==> src/rtl/adc_uart_streamer_if.sv <==
// Byte stream handshake between the ADC frame streamer and the UART serialiser.
interface adc_uart_streamer_if #(
  parameter int DATA_BITS = 8
);
  logic [DATA_BITS-1:0] tx_data;
  logic                 tx_valid;
  logic                 tx_ready;

  modport master (output tx_data, output tx_valid, input tx_ready);
  modport slave  (input tx_data, input tx_valid, output tx_ready);
endinterface

==> src/rtl/adc_uart_streamer.sv <==
// Snapshots enabled ADC channels on decimated sample ticks and streams a framed
// byte sequence (sync, HI/LO per channel, XOR checksum) over a valid/ready link.
module adc_uart_streamer #(
  parameter int         NUM_CH    = 8,
  parameter int         SAMPLE_W  = 12,
  parameter int         DATA_BITS = 8,
  parameter int         DECIM     = 1,
  parameter logic [7:0] SYNC_BYTE = 8'hA5
) (
  input  logic                       i_clk,
  input  logic                       i_rst_n,
  input  logic [NUM_CH*SAMPLE_W-1:0] i_ch_data,
  input  logic                       i_sample_tick,
  input  logic                       i_enb,
  input  logic [NUM_CH-1:0]          i_ch_mask,
  adc_uart_streamer_if.master        tx_if,
  output logic                       o_busy,
  output logic [7:0]                 o_overrun_cnt
);

  typedef enum logic [2:0] {ST_IDLE, ST_SYNC, ST_HI, ST_LO, ST_CSUM} state_t;

  state_t                   r_state, w_nxt_state;
  logic [15:0]              r_dec_cnt, w_nxt_dec;
  logic [NUM_CH-1:0][11:0]  r_shadow, w_nxt_shadow;
  logic [NUM_CH-1:0]        r_shadow_mask, w_nxt_mask;
  logic [3:0]               r_ch_idx, w_nxt_idx;
  logic [7:0]               r_csum, w_nxt_csum;
  logic [DATA_BITS-1:0]     r_tx_data, w_nxt_data;
  logic                     r_tx_valid, w_nxt_valid;
  logic                     r_busy;
  logic [7:0]               r_overrun, w_nxt_ovr;

  logic                     w_qual, w_launch, w_xfer;
  logic [4:0]               w_srch_lo, w_srch;
  logic [11:0]              w_srch_sample, w_cur_sample;

  // Lowest enabled channel at or above lo; bit 4 flags that one was found.
  function automatic logic [4:0] find_next(input logic [NUM_CH-1:0] mask, input logic [4:0] lo);
    logic [4:0] res;
    res = 5'd0;
    for (int k = NUM_CH - 1; k >= 0; k--) begin
      if (mask[k] && (5'(k) >= lo)) res = {1'b1, 4'(k)};
    end
    return res;
  endfunction

  function automatic logic [11:0] sel_sample(input logic [NUM_CH-1:0][11:0] sh, input logic [3:0] idx);
    logic [11:0] s;
    s = 12'd0;
    for (int k = 0; k < NUM_CH; k++) begin
      if (4'(k) == idx) s = sh[k];
    end
    return s;
  endfunction

  assign w_qual        = i_sample_tick & i_enb;
  assign w_launch      = w_qual && (r_dec_cnt == 16'(DECIM - 1));
  assign w_xfer        = r_tx_valid & tx_if.tx_ready;
  assign w_srch_lo     = (r_state == ST_SYNC) ? 5'd0 : ({1'b0, r_ch_idx} + 5'd1);
  assign w_srch        = find_next(r_shadow_mask, w_srch_lo);
  assign w_srch_sample = sel_sample(r_shadow, w_srch[3:0]);
  assign w_cur_sample  = sel_sample(r_shadow, r_ch_idx);

  // Decimation counter: counts qualified ticks, held at zero while disabled.
  always_comb begin
    w_nxt_dec = r_dec_cnt;
    if (!i_enb) begin
      w_nxt_dec = 16'd0;
    end else if (w_qual) begin
      w_nxt_dec = w_launch ? 16'd0 : (r_dec_cnt + 16'd1);
    end else begin
      w_nxt_dec = r_dec_cnt;
    end
  end

  // Launches arriving while a frame is in flight are dropped and counted.
  always_comb begin
    w_nxt_ovr = r_overrun;
    if (w_launch && (r_state != ST_IDLE) && (r_overrun != 8'hFF)) begin
      w_nxt_ovr = r_overrun + 8'd1;
    end else begin
      w_nxt_ovr = r_overrun;
    end
  end

  // Frame sequencer: next state plus the next byte to present.
  always_comb begin
    w_nxt_state  = r_state;
    w_nxt_data   = r_tx_data;
    w_nxt_valid  = r_tx_valid;
    w_nxt_idx    = r_ch_idx;
    w_nxt_csum   = r_csum;
    w_nxt_shadow = r_shadow;
    w_nxt_mask   = r_shadow_mask;
    case (r_state)
      ST_IDLE: begin
        if (w_launch) begin
          for (int k = 0; k < NUM_CH; k++) begin
            w_nxt_shadow[k] = 12'(i_ch_data[k*SAMPLE_W +: SAMPLE_W]);
          end
          w_nxt_mask = i_ch_mask;
          w_nxt_csum = 8'd0;
          if (i_ch_mask != '0) begin
            w_nxt_state = ST_SYNC;
            w_nxt_data  = DATA_BITS'(SYNC_BYTE);
            w_nxt_valid = 1'b1;
          end else begin
            w_nxt_state = ST_IDLE;
          end
        end else begin
          w_nxt_state = ST_IDLE;
        end
      end
      ST_SYNC: begin
        if (w_xfer) begin
          w_nxt_idx   = w_srch[3:0];
          w_nxt_data  = DATA_BITS'({w_srch[3:0], w_srch_sample[11:8]});
          w_nxt_state = ST_HI;
        end else begin
          w_nxt_state = ST_SYNC;
        end
      end
      ST_HI: begin
        if (w_xfer) begin
          w_nxt_csum  = r_csum ^ r_tx_data[7:0];
          w_nxt_data  = DATA_BITS'(w_cur_sample[7:0]);
          w_nxt_state = ST_LO;
        end else begin
          w_nxt_state = ST_HI;
        end
      end
      ST_LO: begin
        if (w_xfer) begin
          w_nxt_csum = r_csum ^ r_tx_data[7:0];
          if (w_srch[4]) begin
            w_nxt_idx   = w_srch[3:0];
            w_nxt_data  = DATA_BITS'({w_srch[3:0], w_srch_sample[11:8]});
            w_nxt_state = ST_HI;
          end else begin
            w_nxt_data  = DATA_BITS'(r_csum ^ r_tx_data[7:0]);
            w_nxt_state = ST_CSUM;
          end
        end else begin
          w_nxt_state = ST_LO;
        end
      end
      ST_CSUM: begin
        if (w_xfer) begin
          w_nxt_valid = 1'b0;
          w_nxt_data  = '0;
          w_nxt_state = ST_IDLE;
        end else begin
          w_nxt_state = ST_CSUM;
        end
      end
      default: begin
        w_nxt_state = ST_IDLE;
        w_nxt_valid = 1'b0;
        w_nxt_data  = '0;
      end
    endcase
  end

  // State and registered outputs.
  always_ff @(posedge i_clk or negedge i_rst_n) begin
    if (!i_rst_n) begin
      r_state       <= ST_IDLE;
      r_dec_cnt     <= 16'd0;
      r_shadow      <= '0;
      r_shadow_mask <= '0;
      r_ch_idx      <= 4'd0;
      r_csum        <= 8'd0;
      r_tx_data     <= '0;
      r_tx_valid    <= 1'b0;
      r_busy        <= 1'b0;
      r_overrun     <= 8'd0;
    end else begin
      r_state       <= w_nxt_state;
      r_dec_cnt     <= w_nxt_dec;
      r_shadow      <= w_nxt_shadow;
      r_shadow_mask <= w_nxt_mask;
      r_ch_idx      <= w_nxt_idx;
      r_csum        <= w_nxt_csum;
      r_tx_data     <= w_nxt_data;
      r_tx_valid    <= w_nxt_valid;
      r_busy        <= (w_nxt_state != ST_IDLE);
      r_overrun     <= w_nxt_ovr;
    end
  end

  assign tx_if.tx_data  = r_tx_data;
  assign tx_if.tx_valid = r_tx_valid;
  assign o_busy         = r_busy;
  assign o_overrun_cnt  = r_overrun;

endmodule

==> src/flat_wrapper.sv <==
// flat-port wrapper written by rule: the top's interface ports become plain ports
module adc_uart_streamer_flat 
#(
  parameter int         NUM_CH    = 8,
  parameter int         SAMPLE_W  = 12,
  parameter int         DATA_BITS = 8,
  parameter int         DECIM     = 1,
  parameter logic [7:0] SYNC_BYTE = 8'hA5
)
  (i_clk, i_rst_n, i_ch_data, i_sample_tick, i_enb, i_ch_mask, o_busy, o_overrun_cnt, tx_if_tx_data, tx_if_tx_valid, tx_if_tx_ready);
  adc_uart_streamer_if #(.DATA_BITS(DATA_BITS)) tx_if_i ();
  input  logic i_clk;
  input  logic i_rst_n;
  input  logic [NUM_CH*SAMPLE_W-1:0] i_ch_data;
  input  logic i_sample_tick;
  input  logic i_enb;
  input  logic [NUM_CH-1:0] i_ch_mask;
  output logic o_busy;
  output logic [7:0] o_overrun_cnt;
  output wire logic [$bits(tx_if_i.tx_data)-1:0] tx_if_tx_data;
  output wire logic [$bits(tx_if_i.tx_valid)-1:0] tx_if_tx_valid;
  input wire logic [$bits(tx_if_i.tx_ready)-1:0] tx_if_tx_ready;
  assign tx_if_tx_data = tx_if_i.tx_data;
  assign tx_if_tx_valid = tx_if_i.tx_valid;
  assign tx_if_i.tx_ready = tx_if_tx_ready;
  adc_uart_streamer #(.NUM_CH(NUM_CH), .SAMPLE_W(SAMPLE_W), .DATA_BITS(DATA_BITS), .DECIM(DECIM), .SYNC_BYTE(SYNC_BYTE)) u_core (.i_clk(i_clk), .i_rst_n(i_rst_n), .i_ch_data(i_ch_data), .i_sample_tick(i_sample_tick), .i_enb(i_enb), .i_ch_mask(i_ch_mask), .tx_if(tx_if_i), .o_busy(o_busy), .o_overrun_cnt(o_overrun_cnt));
endmodule
==> config.mk <==
export PLATFORM = ihp-sg13g2
export DESIGN_NAME = adc_uart_streamer_flat
export DESIGN_NICKNAME = d
export VERILOG_FILES = /design/src/rtl/adc_uart_streamer_if.sv /design/src/rtl/adc_uart_streamer.sv /design/src/flat_wrapper.sv
export SDC_FILE = /design/constraint.sdc
export NUM_CORES = 1
export LEC_CHECK = 0
export BUFFER_PORTS_ARGS = -buffer_cell sg13g2_buf_2
export CAP_MARGIN = 20
export CORE_ASPECT_RATIO = 2
export CORE_UTILIZATION = 32
export DETAILED_ROUTE_END_ITERATION = 8
export PLACE_DENSITY_LB_ADDON = 0.1
export SETUP_SLACK_MARGIN = 0.02
export SYNTH_ARGS = -nofsm -noshare
export SYNTH_HDL_FRONTEND = slang
export SYNTH_SLANG_ARGS = --single-unit
==> constraint.sdc <==
create_clock -name i_clk -period 1.6 [get_ports i_clk]
set_input_delay 0.08 -clock i_clk [delete_from_list [all_inputs] [get_ports i_clk]]
set_output_delay 0.08 -clock i_clk [all_outputs]
set_load 0.01 [all_outputs]
==> run summary, run 1 <==
RSZ-0062 raised after global routing: yes
placed cells: 896
layout cell share with drive strength beyond 1: 0.226
Mapped Avg Cell Area: 20.3 µm²
Tcrit/Tclk final: 1.04
initial drt markers: 326
Vias/cell: 5.90
Tapcell Cnt: 0
Root Driver: buf_16
min-delay src: i_sample_tick
area overhead of the layout relative to synthesis: 45.8%
clk sink count: 152
worst vdd ir: 25.9 mV
Worst-path clk slew: 20 ps
Longest Clk Path Bufs: 3
CTS tree: built
Post-Synthesis Cells: 672
Synth Register Bits: 152
Critical Path AT: 1840 ps
residual DRC count: 0
clock period minus worst slack: 1660 ps
synth warn: 1
gr ovfl total: 0
first-pass GRT wire length: 50800 µm
Core Rows: 76
Metal4 wire length: 927 µm
synthesized cell area: 0.0136 mm²
DRT Pass-1 Iters: 4
Post-DRT Antenna Nets: 0
MaxCap Viol Count: 0
IO Port Bufs: 126
io pins: 127
Routed WL per cell: 30.9 µm
Worst EP required: 1780 ps
WL final: 33400 µm
vias in the first global route: 6863
H-tree levels: 5
Initial Util: 0.326
Place WS: -158 ps
die width: 181 µm
fin nets: 1185
Total GRT Usage: 0.0772
clock skew: 10.0 ps
Critical Path Sink Type: flop
Final Wtd Congestion: 0.517
Slew Limit Fails: 0
ANT cells: 0
Worst-Margin Slew: 303 ps
Die Ht: 327 µm
# fillers: 2354
critical path launch point type: flop
Clk Latency, worst-skew pair: 290 ps
wl on Metal2: 19700 µm
Hold Vio Cnt, Final: 0
achievable frequency: 0.601 GHz
die footprint: 0.0592 mm²
FF-to-FF Start: u_core.r_state[0]
total CTS buffers: 49
Leak Pwr: 1.55 µW
failing checks: max-fanout violations, negative setup slack
Crit. Startpoint: u_core.r_state[0]
DR vias: 6385
HP Class: in -> reg
slew margin rel.: 0.879
Setup-failing EPs final: 6
status: complete, but fails checks
distinct cell type count after synthesis: 35
max-fanout violation count: 1
largest net degree at the start of global routing: 17
initial antenna violation count: 0
syn nets: 781
Finished Layout Cells: 1082
sequential cell area fraction in the yosys report: 0.546
crit path max fanout: 5
WL Metal3: 12700 µm
Pwr per Cell Area: 982 mW/mm²
DP Wirelength: 26200 µm
final setup margin: -63.9 ps
core area: 0.0418 mm²
Crit Path Class: reg -> reg
layout by cell type, fill, tap and decap left out, types with 11 or more instances in the layout:
cell	count
a22oi_1	25
and2_1	25
o21ai_1	64
buf_2	154
dlygate4sd3_1	106
buf_16	49
dfrbpq_1	148
a221oi_1	14
nand2_1	40
nand3_1	11
xnor2_1	16
nand2b_1	16
inv_1	23
a21oi_1	19
nor2_1	36
mux2_1	119
buf_1	116
report_power, final:
part	switching, µW	total, µW	internal, µW
Clock	1550	6000	4440
Sequential	770	8170	7400
Combinational	2510	5350	2850
Total	4830	19500	14700
area by class of cell:
class                      instances  area, µm²  area share
clock buffer                      49       2220       0.112
clock inverter                     8       43.5     0.00219
inverter                          15       81.6     0.00411
multi-input combinational        464       5760       0.290
sequential                       152       7450       0.375
timing repair buffer             394       4320       0.217
stage by stage:
stage / power (µW) / setup TNS (ps) / utilization / instance area, µm² / hold WS, ps
after global routing: 20500 / -1720 / 0.476 / 19900 / 82.6
after CTS: 19500 / -194 / 0.471 / 19700 / 1.33
after global placement: 13000 / -696 / 0.373 / 15600 / 256
final: 19500 / -212 / 0.476 / 19900 / 93.2
after detailed placement: 13000 / -1130 / 0.373 / 15600 / 265
after floorplan: 11200 / 0 / - / 13600 / 176
logic make-up (layout without fill, tap and decap cells):
group	count (synthesis)	count (layout)	share of synthesized area
DFF	152	152	0.546
and+or+nand+nor	187	187	0.121
xor gates and xnor gates	23	23	0.0245
muxes	126	126	0.178
buffers and inverters	56	466	0.0355
AOI/OAI and AO/OA	128	128	0.0951
worst max-delay path: stages (launching register included):
cell      delay (ps)
dfrbpq_2         180
nand2b_1          80
buf_2            110
o21ai_1          110
mux2_1           190
a22oi_1          120
buf_4            160
buf_8             80
mux2_1           150
o21ai_1           80
a21oi_1           40
or3_1            140
a21o_1           100
worst paths after layout:
kind                                                end  slack (ps)  cells past startpoint
worst max-delay path            u_core.tx_if.tx_data[3]         -60                     12
worst min-delay path                u_core.r_dec_cnt[0]          90                      4
worst max register to register  u_core.tx_if.tx_data[3]         -60                     12
worst min register to register  u_core.o_overrun_cnt[3]         300                      1
max in group asynchronous           u_core.r_shadow[71]         920                      4
min in group asynchronous           u_core.r_shadow[24]         100                      1
Yosys cell counts, drive strengths merged:
| master | instances | area share |
|---|---|---|
| mux2 | 119 | 0.16 |
| a21o | 4 | 0.0037 |
| and4 | 3 | 0.0035 |
| inv | 15 | 0.0060 |
| nand4 | 5 | 0.0040 |
| nand2 | 42 | 0.022 |
| a221oi | 14 | 0.015 |
| o21ai | 64 | 0.043 |
| a21oi | 21 | 0.014 |
| xor2 | 7 | 0.0075 |
| nor2 | 42 | 0.023 |
| a22oi | 25 | 0.020 |
| nor4 | 5 | 0.0040 |
| nand2b | 16 | 0.011 |
| nor2b | 13 | 0.0092 |
| or4 | 1 | 0.0011 |
| or3 | 4 | 0.0037 |
| or2 | 6 | 0.0040 |
| nor3 | 7 | 0.0052 |
| and2 | 27 | 0.018 |
| buf | 41 | 0.030 |
| nand3b | 3 | 0.0028 |
| xnor2 | 16 | 0.017 |
| and3 | 2 | 0.0019 |
| mux4 | 7 | 0.020 |
| nand3 | 11 | 0.0073 |
| dfrbpq | 152 | 0.55 |
timing repair:
item,in CTS,in global routing
setup endpoints to repair,55,96
setup buffers,12,12
hold buffers,105,1
resized for setup,14,17
endpoints found under the hold margin,107,1
pin swaps,19,22
state kept, by name, summed over array words and instances (netlist names), 3 cells and up:
| name | flops |
|---|---|
| u_core.r_shadow | 96 |
| u_core.r_shadow_mask | 8 |
| u_core.r_state | 3 |
| u_core.r_csum | 8 |
| u_core.tx_if.tx_data | 8 |
| u_core.r_dec_cnt | 16 |
| u_core.o_overrun_cnt | 8 |
| u_core.r_ch_idx | 3 |
layer usage:
metal   vias to the layer above  part of all wire  global-route usage
Metal5                        -                 0                   0
Metal4                        0             0.028             0.00136
Metal3                      138              0.38               0.103
Metal2                     2886              0.59               0.218
Metal1                     3361                 -                   -
Power figures use the tool's default switching activity.
==> inputs of run 2 (changes only) <==
- clock period: 1.6 -> 2.1 ns (I/O delays scaled with it)
==> run summary, run 2 (synthesis gave the netlist of run 1 again) <==
status: complete, but fails checks
failing checks: max-fanout violations
HP Class: in -> reg
Critical Path Sink Type: flop
Setup-failing EPs final: 0 (-6)
ANT cells: 0 (unchanged)
io pins: 127 (unchanged)
Post-DRT Antenna Nets: 0 (unchanged)
Biggest register: u_core.r_shadow
fin nets: 1091 (-7.9%)
Total GRT Usage: 0.0755 (-0.00175)
clock skew: 14.1 ps (+4.06 ps)
initial drt markers: 277 (-15%)
Worst-Margin Slew: 408 ps (+105 ps)
Pint: 10800 µW (-27%)
area of the multi-input gates: 0.00570 mm² (-0.91%)
Place WS: 207 ps (+364 ps)
Post-CTS Setup Bufs: 0 (-12)
Max stage delay on crit path: 280 ps (+90 ps)
final setup margin: 207 ps (+271 ps)
sequential power share: 0.435 (+0.016)
Largest regs: u_core.r_shadow: 96 flops, u_core.r_dec_cnt: 16 flops
Critical Path AT: 2080 ps (+240 ps)
CP max-delay cell: mux4_1
achievable frequency: 0.528 GHz (-12%)
worst path buffer plus inverter count: 1 (-2)
DP Wirelength: 25800 µm (-1.8%)
Clk Latency, worst-skew pair: 300 ps (about the same)
core area: 0.0418 mm² (unchanged)
IO Port Bufs: 126 (unchanged)
clk sink count: 152 (unchanged)
DR vias: 6133 (-3.9%)
slew margin rel.: 0.837 (-0.0419)
wl on Metal2: 19300 µm (-2.2%)
sw frac: 0.248 (+0.00103)
Vias/cell: 6.21 (+5.2%)
FF/Latch Area: 0.00745 mm² (about the same)
RSZ-0062 raised after global routing: no
gr ovfl total: 0 (unchanged)
power share of the clock group: 0.321 (+0.014)
Final TNS setup: 0 ps (+212 ps)
cells along the critical path: nand2b_1, o21ai_1, a22oi_1, a221oi_1, buf_1, mux4_1, a22oi_1, o21ai_1, a21o_1
WL Metal3: 12600 µm (-1.3%)
total CTS buffers: 49 (unchanged)
CTS tree: built
clock period minus worst slack: 1890 ps (+229 ps)
Worst EP required: 2280 ps (+500 ps)
Worst-path clk slew: 20 ps (about the same)
MaxCap Viol Count: 0 (unchanged)
Initial Util: 0.326 (unchanged)
crit path max fanout: 8 (+3)
worst vdd ir: 12.8 mV (-51%)
Hold Vio Cnt, Final: 0 (unchanged)
Final Wtd Congestion: 0.521 (+0.70%)
area overhead of the layout relative to synthesis: 39.4%
layout cell share with drive strength beyond 1: 0.215 (-0.0119)
vias in the first global route: 6654 (-3.0%)
most common cell after layout, fill and taps aside: dfrbpq_1
Routed WL per cell: 33.0 µm (+6.7%)
residual DRC count: 0 (unchanged)
Die Ht: 327 µm (unchanged)
die width: 181 µm (unchanged)
Slew Limit Fails: 0 (unchanged)
Pwr per Cell Area: 755 mW/mm² (-23%)
initial antenna violation count: 0 (unchanged)
die footprint: 0.0592 mm² (unchanged)
commonest non-fill, non-tap cells in the layout: dfrbpq_1 (152), buf_2 (139), mux2_1 (119), dlygate4sd3_1 (97), o21ai_1 (64)
Crit Path Class: reg -> reg
Root Driver: buf_16
Tcrit/Tclk final: 0.902 (-0.138)
Tapcell Cnt: 0 (unchanged)
Metal4 wire length: 660 µm (-29%)
Worst path top cell family by delay: compound AO/OA/AOI/OAI gates
Psw: 3560 µW (-26%)
max-fanout violation count: 1 (unchanged)
Gate power share: 0.244 (-0.030)
final core utilization: 0.455 (-0.0209)
Core Rows: 76 (unchanged)
Leak Pwr: 1.60 µW (+2.9%)
Longest Clk Path Bufs: 3 (unchanged)
DRT Pass-1 Iters: 4 (unchanged)
first-pass GRT wire length: 49500 µm (-2.6%)
# fillers: 2396 (+1.8%)
H-tree levels: 5 (unchanged)
WL final: 32600 µm (-2.6%)
critical path launch point type: flop
max reg flops: 96 (unchanged)
largest net degree at the start of global routing: 17 (unchanged)
run 2: changes by cell type in the layout (fill, tap and decap cells not counted), moves of 2 or more:
cell	change
a21oi_1	+2
a21oi_2	-2
buf_1	-67
buf_2	-15
buf_4	-3
dfrbpq_1	+4
dfrbpq_2	-4
dlygate4sd3_1	-9
nand2_1	+2
nand2_2	-2
nor2_1	+3
nor2_2	-3
run 2: metrics by stage:
stage	instance area [µm²]	instances	hold slack (ps)	power [µW]
2_1_floorplan	13600	672	201	8510
3_3_place_gp	15200	834	288	9640
3_5_place_dp	15200	834	292	9680
4_1_cts	19000	985	0.450	14400
5_1_grt	19000	988	2.25	15000
6_report	19000	988	14.4	14300
run 2: repair_timing:
action,4_1_cts,5_1_grt
hold buffers,94,3
gates resized for setup,0,0
endpoints found under the hold margin,96,3
run 2: per-layer routing:
layer	GRT usage	part of all wire	up-vias
Metal1	-	-	3163
Metal2	0.212	0.59	2865
Metal3	0.102	0.39	103
Metal4	0.000528	0.020	2
Metal5	0	0.00022	-
run 2: path summary, 6_finish.rpt:
check	slack (ps)	startpoint	endpoint	cells past startpoint
min reg2reg	310	u_core.o_overrun_cnt[3]	u_core.o_overrun_cnt[3]	1
max	210	u_core.r_state[0]	u_core.tx_if.tx_data[1]	9
min	10	i_ch_data[2]	u_core.r_shadow[2]	2
max reg2reg	210	u_core.r_state[0]	u_core.tx_if.tx_data[1]	9
min in group asynchronous	90	i_rst_n	u_core.r_shadow[91]	1
max in group asynchronous	1350	i_rst_n	u_core.r_shadow[8]	4
run 2: final cells by class:
cell class,count,share of cell area
Inverter,15,0.00430
Clock inverter,8,0.00229
Clock buffer,49,0.117
Multi-Input combinational cell,464,0.300
Timing Repair Buffer,300,0.185
Sequential cell,152,0.392
run 2: power groups by stage:
stage | logic [µW] | registers (µW) | clock network (µW)
finish | 3500 | 6240 | 4600
global placement | 3360 | 6280 | 0
detailed placement | 3400 | 6280 | 0
global route | 3840 | 6360 | 4790
floorplan | 2500 | 6010 | 0
CTS | 3520 | 6270 | 4650
==> inputs of run 3 (changes only) <==
- ABC_AREA: not set -> 1
==> run summary, run 3 <==
Synth Register Bits: 152 (unchanged)
io pins: 127 (unchanged)
FF-to-FF Start: u_core.r_dec_cnt[0]
most frequent cell after synthesis: dfrbpq_1
commonest non-fill, non-tap cells in the layout: dfrbpq_1 (152), buf_2 (131), mux2_1 (96), dlygate4sd3_1 (82), nand2_1 (78)
ys flop type: dfrbpq_1
Biggest register: u_core.r_shadow
IO Port Bufs: 126 (unchanged)
Crit path depth: 13 (+4)
RSZ-0062 raised after global routing: no
Pwr per Cell Area: 491 mW/mm² (-35%)
Worst path top cell family by delay: simple AND/OR/NAND/NOR gates
failing checks: max-fanout violations
Final TNS setup: 0 ps (unchanged)
H-tree levels: 5 (unchanged)
worst path buffer plus inverter count: 1 (unchanged)
Metal4 wire length: 923 µm (+40%)
Vias/cell: 6.13 (-1.3%)
largest net degree at the start of global routing: 17 (unchanged)
leading post-synthesis cells by cell area: dfrbpq_1 (57%), mux2_1 (13%), nand2_1 (4.3%)
crit path max fanout: 5 (-3)
Worst EP required: 2260 ps (-20 ps)
syn nets: 801 (+2.6%)
Routed WL per cell: 32.2 µm (-2.2%)
max reg flops: 96 (unchanged)
Initial Util: 0.324 (-0.00208)
area overhead of the layout relative to synthesis: 38.2%
wl on Metal2: 18300 µm (-5.0%)
Worst-path clk slew: 20 ps (about the same)
CP max-delay cell: dfrbpq_1
achievable frequency: 0.529 GHz (+0.16%)
DR vias: 6125 (-0.13%)
WL final: 32200 µm (-0.99%)
clk sink count: 152 (unchanged)
leading area contributor after synthesis: dfrbpq_1
Final Cell Area: 0.0181 mm² (-4.7%)
r2r setup slk: 210 ps (about the same)
layout cell share with drive strength beyond 1: 0.209 (-0.00557)
Leak Pwr: 1.54 µW (-3.5%)
synthesized cell area: 0.0131 mm² (-3.9%)
sequential cell area fraction in the yosys report: 0.568 (+0.0221)
Crit. Startpoint: u_core.r_dec_cnt[0]
die width: 178 µm (-1.6%)
Slew Limit Fails: 0 (unchanged)
residual DRC count: 0 (unchanged)
fin nets: 1103 (+1.1%)
core area: 0.0404 mm² (-3.3%)
Crit Path Class: reg -> reg
Finished Layout Cells: 1000 (+1.2%)
Place WS: 206 ps (-0.302 ps)
vias in the first global route: 6551 (-1.5%)
Final Wtd Congestion: 0.512 (-1.7%)
initial antenna violation count: 0 (unchanged)
initial drt markers: 270 (-2.5%)
Die Ht: 321 µm (-1.8%)
placed instance area: 0.0145 mm² (-4.5%)
DRT Pass-1 Iters: 4 (unchanged)
Critical Path Sink Type: flop
Worst-Margin Slew: 524 ps (+116 ps)
max-fanout violation count: 1 (unchanged)
Post-synth top cells: dfrbpq_1 (152), mux2_1 (96), nand2_1 (78)
clock skew: 8.20 ps (-5.89 ps)
CTS tree: built
Hold Vio Cnt, Final: 0 (unchanged)
Setup-failing EPs final: 0 (unchanged)
slew margin rel.: 0.791 (-0.0462)
Root Driver: buf_16
Mapped Avg Cell Area: 18.9 µm² (-6.7%)
synth warn: 1 (unchanged)
Tapcell Cnt: 0 (unchanged)
Post-Synthesis Cells: 692 (+3.0%)
ANT cells: 0 (unchanged)
final setup margin: 210 ps (+3.01 ps)
placed cells: 859 (+3.0%)
gr ovfl total: 0 (unchanged)
DP Wirelength: 25600 µm (-0.60%)
Longest Clk Path Bufs: 3 (unchanged)
Clk Latency, worst-skew pair: 290 ps (about the same)
Post-DRT Antenna Nets: 0 (unchanged)
most common cell after layout, fill and taps aside: dfrbpq_1
die footprint: 0.0572 mm² (-3.3%)
Total GRT Usage: 0.0780 (+0.00250)
Tcrit/Tclk final: 0.900 (-0.00144)
distinct cell type count after synthesis: 33 (-5.7%)
first-pass GRT wire length: 48800 µm (-1.5%)
# fillers: 2370 (-1.1%)
cells along the critical path: nand2_2, nor3_2, nand2_2, inv_4, nand3_1, nand3b_1, nor2_2, nand2_2, nor2_2, nand4_1, nor2_2, o21ai_1, a21oi_1
status: complete, but fails checks
Max stage delay on crit path: 240 ps (-40 ps)
clock period minus worst slack: 1890 ps (-3.01 ps)
worst r2r path cells: 13 (+4)
Worst Setup EP: u_core.r_dec_cnt[15]
WL Metal3: 13000 µm (+3.1%)
MaxCap Viol Count: 0 (unchanged)
total CTS buffers: 49 (unchanged)
Core Rows: 75 (-1.3%)
worst vdd ir: 17.4 mV (+36%)
Critical Path AT: 2050 ps (-30 ps)
critical path launch point type: flop
HP Class: in -> reg
Largest regs: u_core.r_shadow: 96 flops, u_core.r_dec_cnt: 16 flops
Critical R2R Capture: u_core.r_dec_cnt[15]
Synth top area share: 0.568 (+0.0221)
## run 3: cells by family (layout without fill, tap and decap cells)
kind of cell	Yosys count	count (layout)	synth area share
simple gates	236	236	0.155
flops	152	152	0.568
compound gates	98	98	0.0790
buf+inv	97	405	0.0505
mux	96	96	0.133
xor+xnor	13	13	0.0144
## run 3: worst min-delay path by stage
stage,from,to,slack [ps],cells past startpoint
3_5_place_dp,u_core.r_dec_cnt[15],u_core.r_dec_cnt[15],280,1
3_3_place_gp,u_core.r_dec_cnt[15],u_core.r_dec_cnt[15],270,1
6_report,i_ch_mask[1],u_core.r_shadow_mask[1],20,3
4_1_cts,i_ch_data[1],u_core.r_shadow[1],0.3,2
2_1_floorplan,i_rst_n,u_core.o_busy,200,0
5_1_grt,i_ch_data[44],u_core.r_shadow[44],1,2
## run 3: metal layers
metal / GRT usage / share of wire / vias to the layer above
Metal4: 0.00362 / 0.029 / 0
Metal3: 0.111 / 0.40 / 119
Metal5: 0 / 0 / -
Metal2: 0.206 / 0.57 / 2873
Metal1: - / - / 3133
## run 3: report_power, final
| part | switching [µW] | internal (µW) |
|---|---|---|
| registers | 32.3 | 3950 |
| clock network | 1210 | 3390 |
| logic | 132 | 188 |
## run 3: through the flow
stage	utilization	total power (µW)	hold WS [ps]
detailed placement	0.358	4250	280
global route	0.448	9120	1.47
floorplan	-	4070	202
global placement	0.358	4240	274
finish	0.448	8900	18.8
CTS	0.447	8950	0.251
## run 3: layout make-up
class / instances / area (µm²) / share of cell area
Clock buffer: 49 / 2220 / 0.123
Clock inverter: 8 / 43.5 / 0.00240
Inverter: 74 / 419 / 0.0231
Multi-Input combinational cell: 443 / 5000 / 0.276
Sequential cell: 152 / 7450 / 0.411
Timing Repair Buffer: 274 / 2980 / 0.164
## run 3: what timing repair did
action | 4_1_cts | 5_1_grt
hold buffers | 81 | 1
setup buffers | 0 | 2
resized for setup | 0 | 1
hold endpoints to repair | 82 | 1
setup endpoints to repair | 0 | 4
## run 3: tightest hold or removal path: stages
cell and delay [ps]:
buf_2 60, inv_1 40, o21ai_1 60
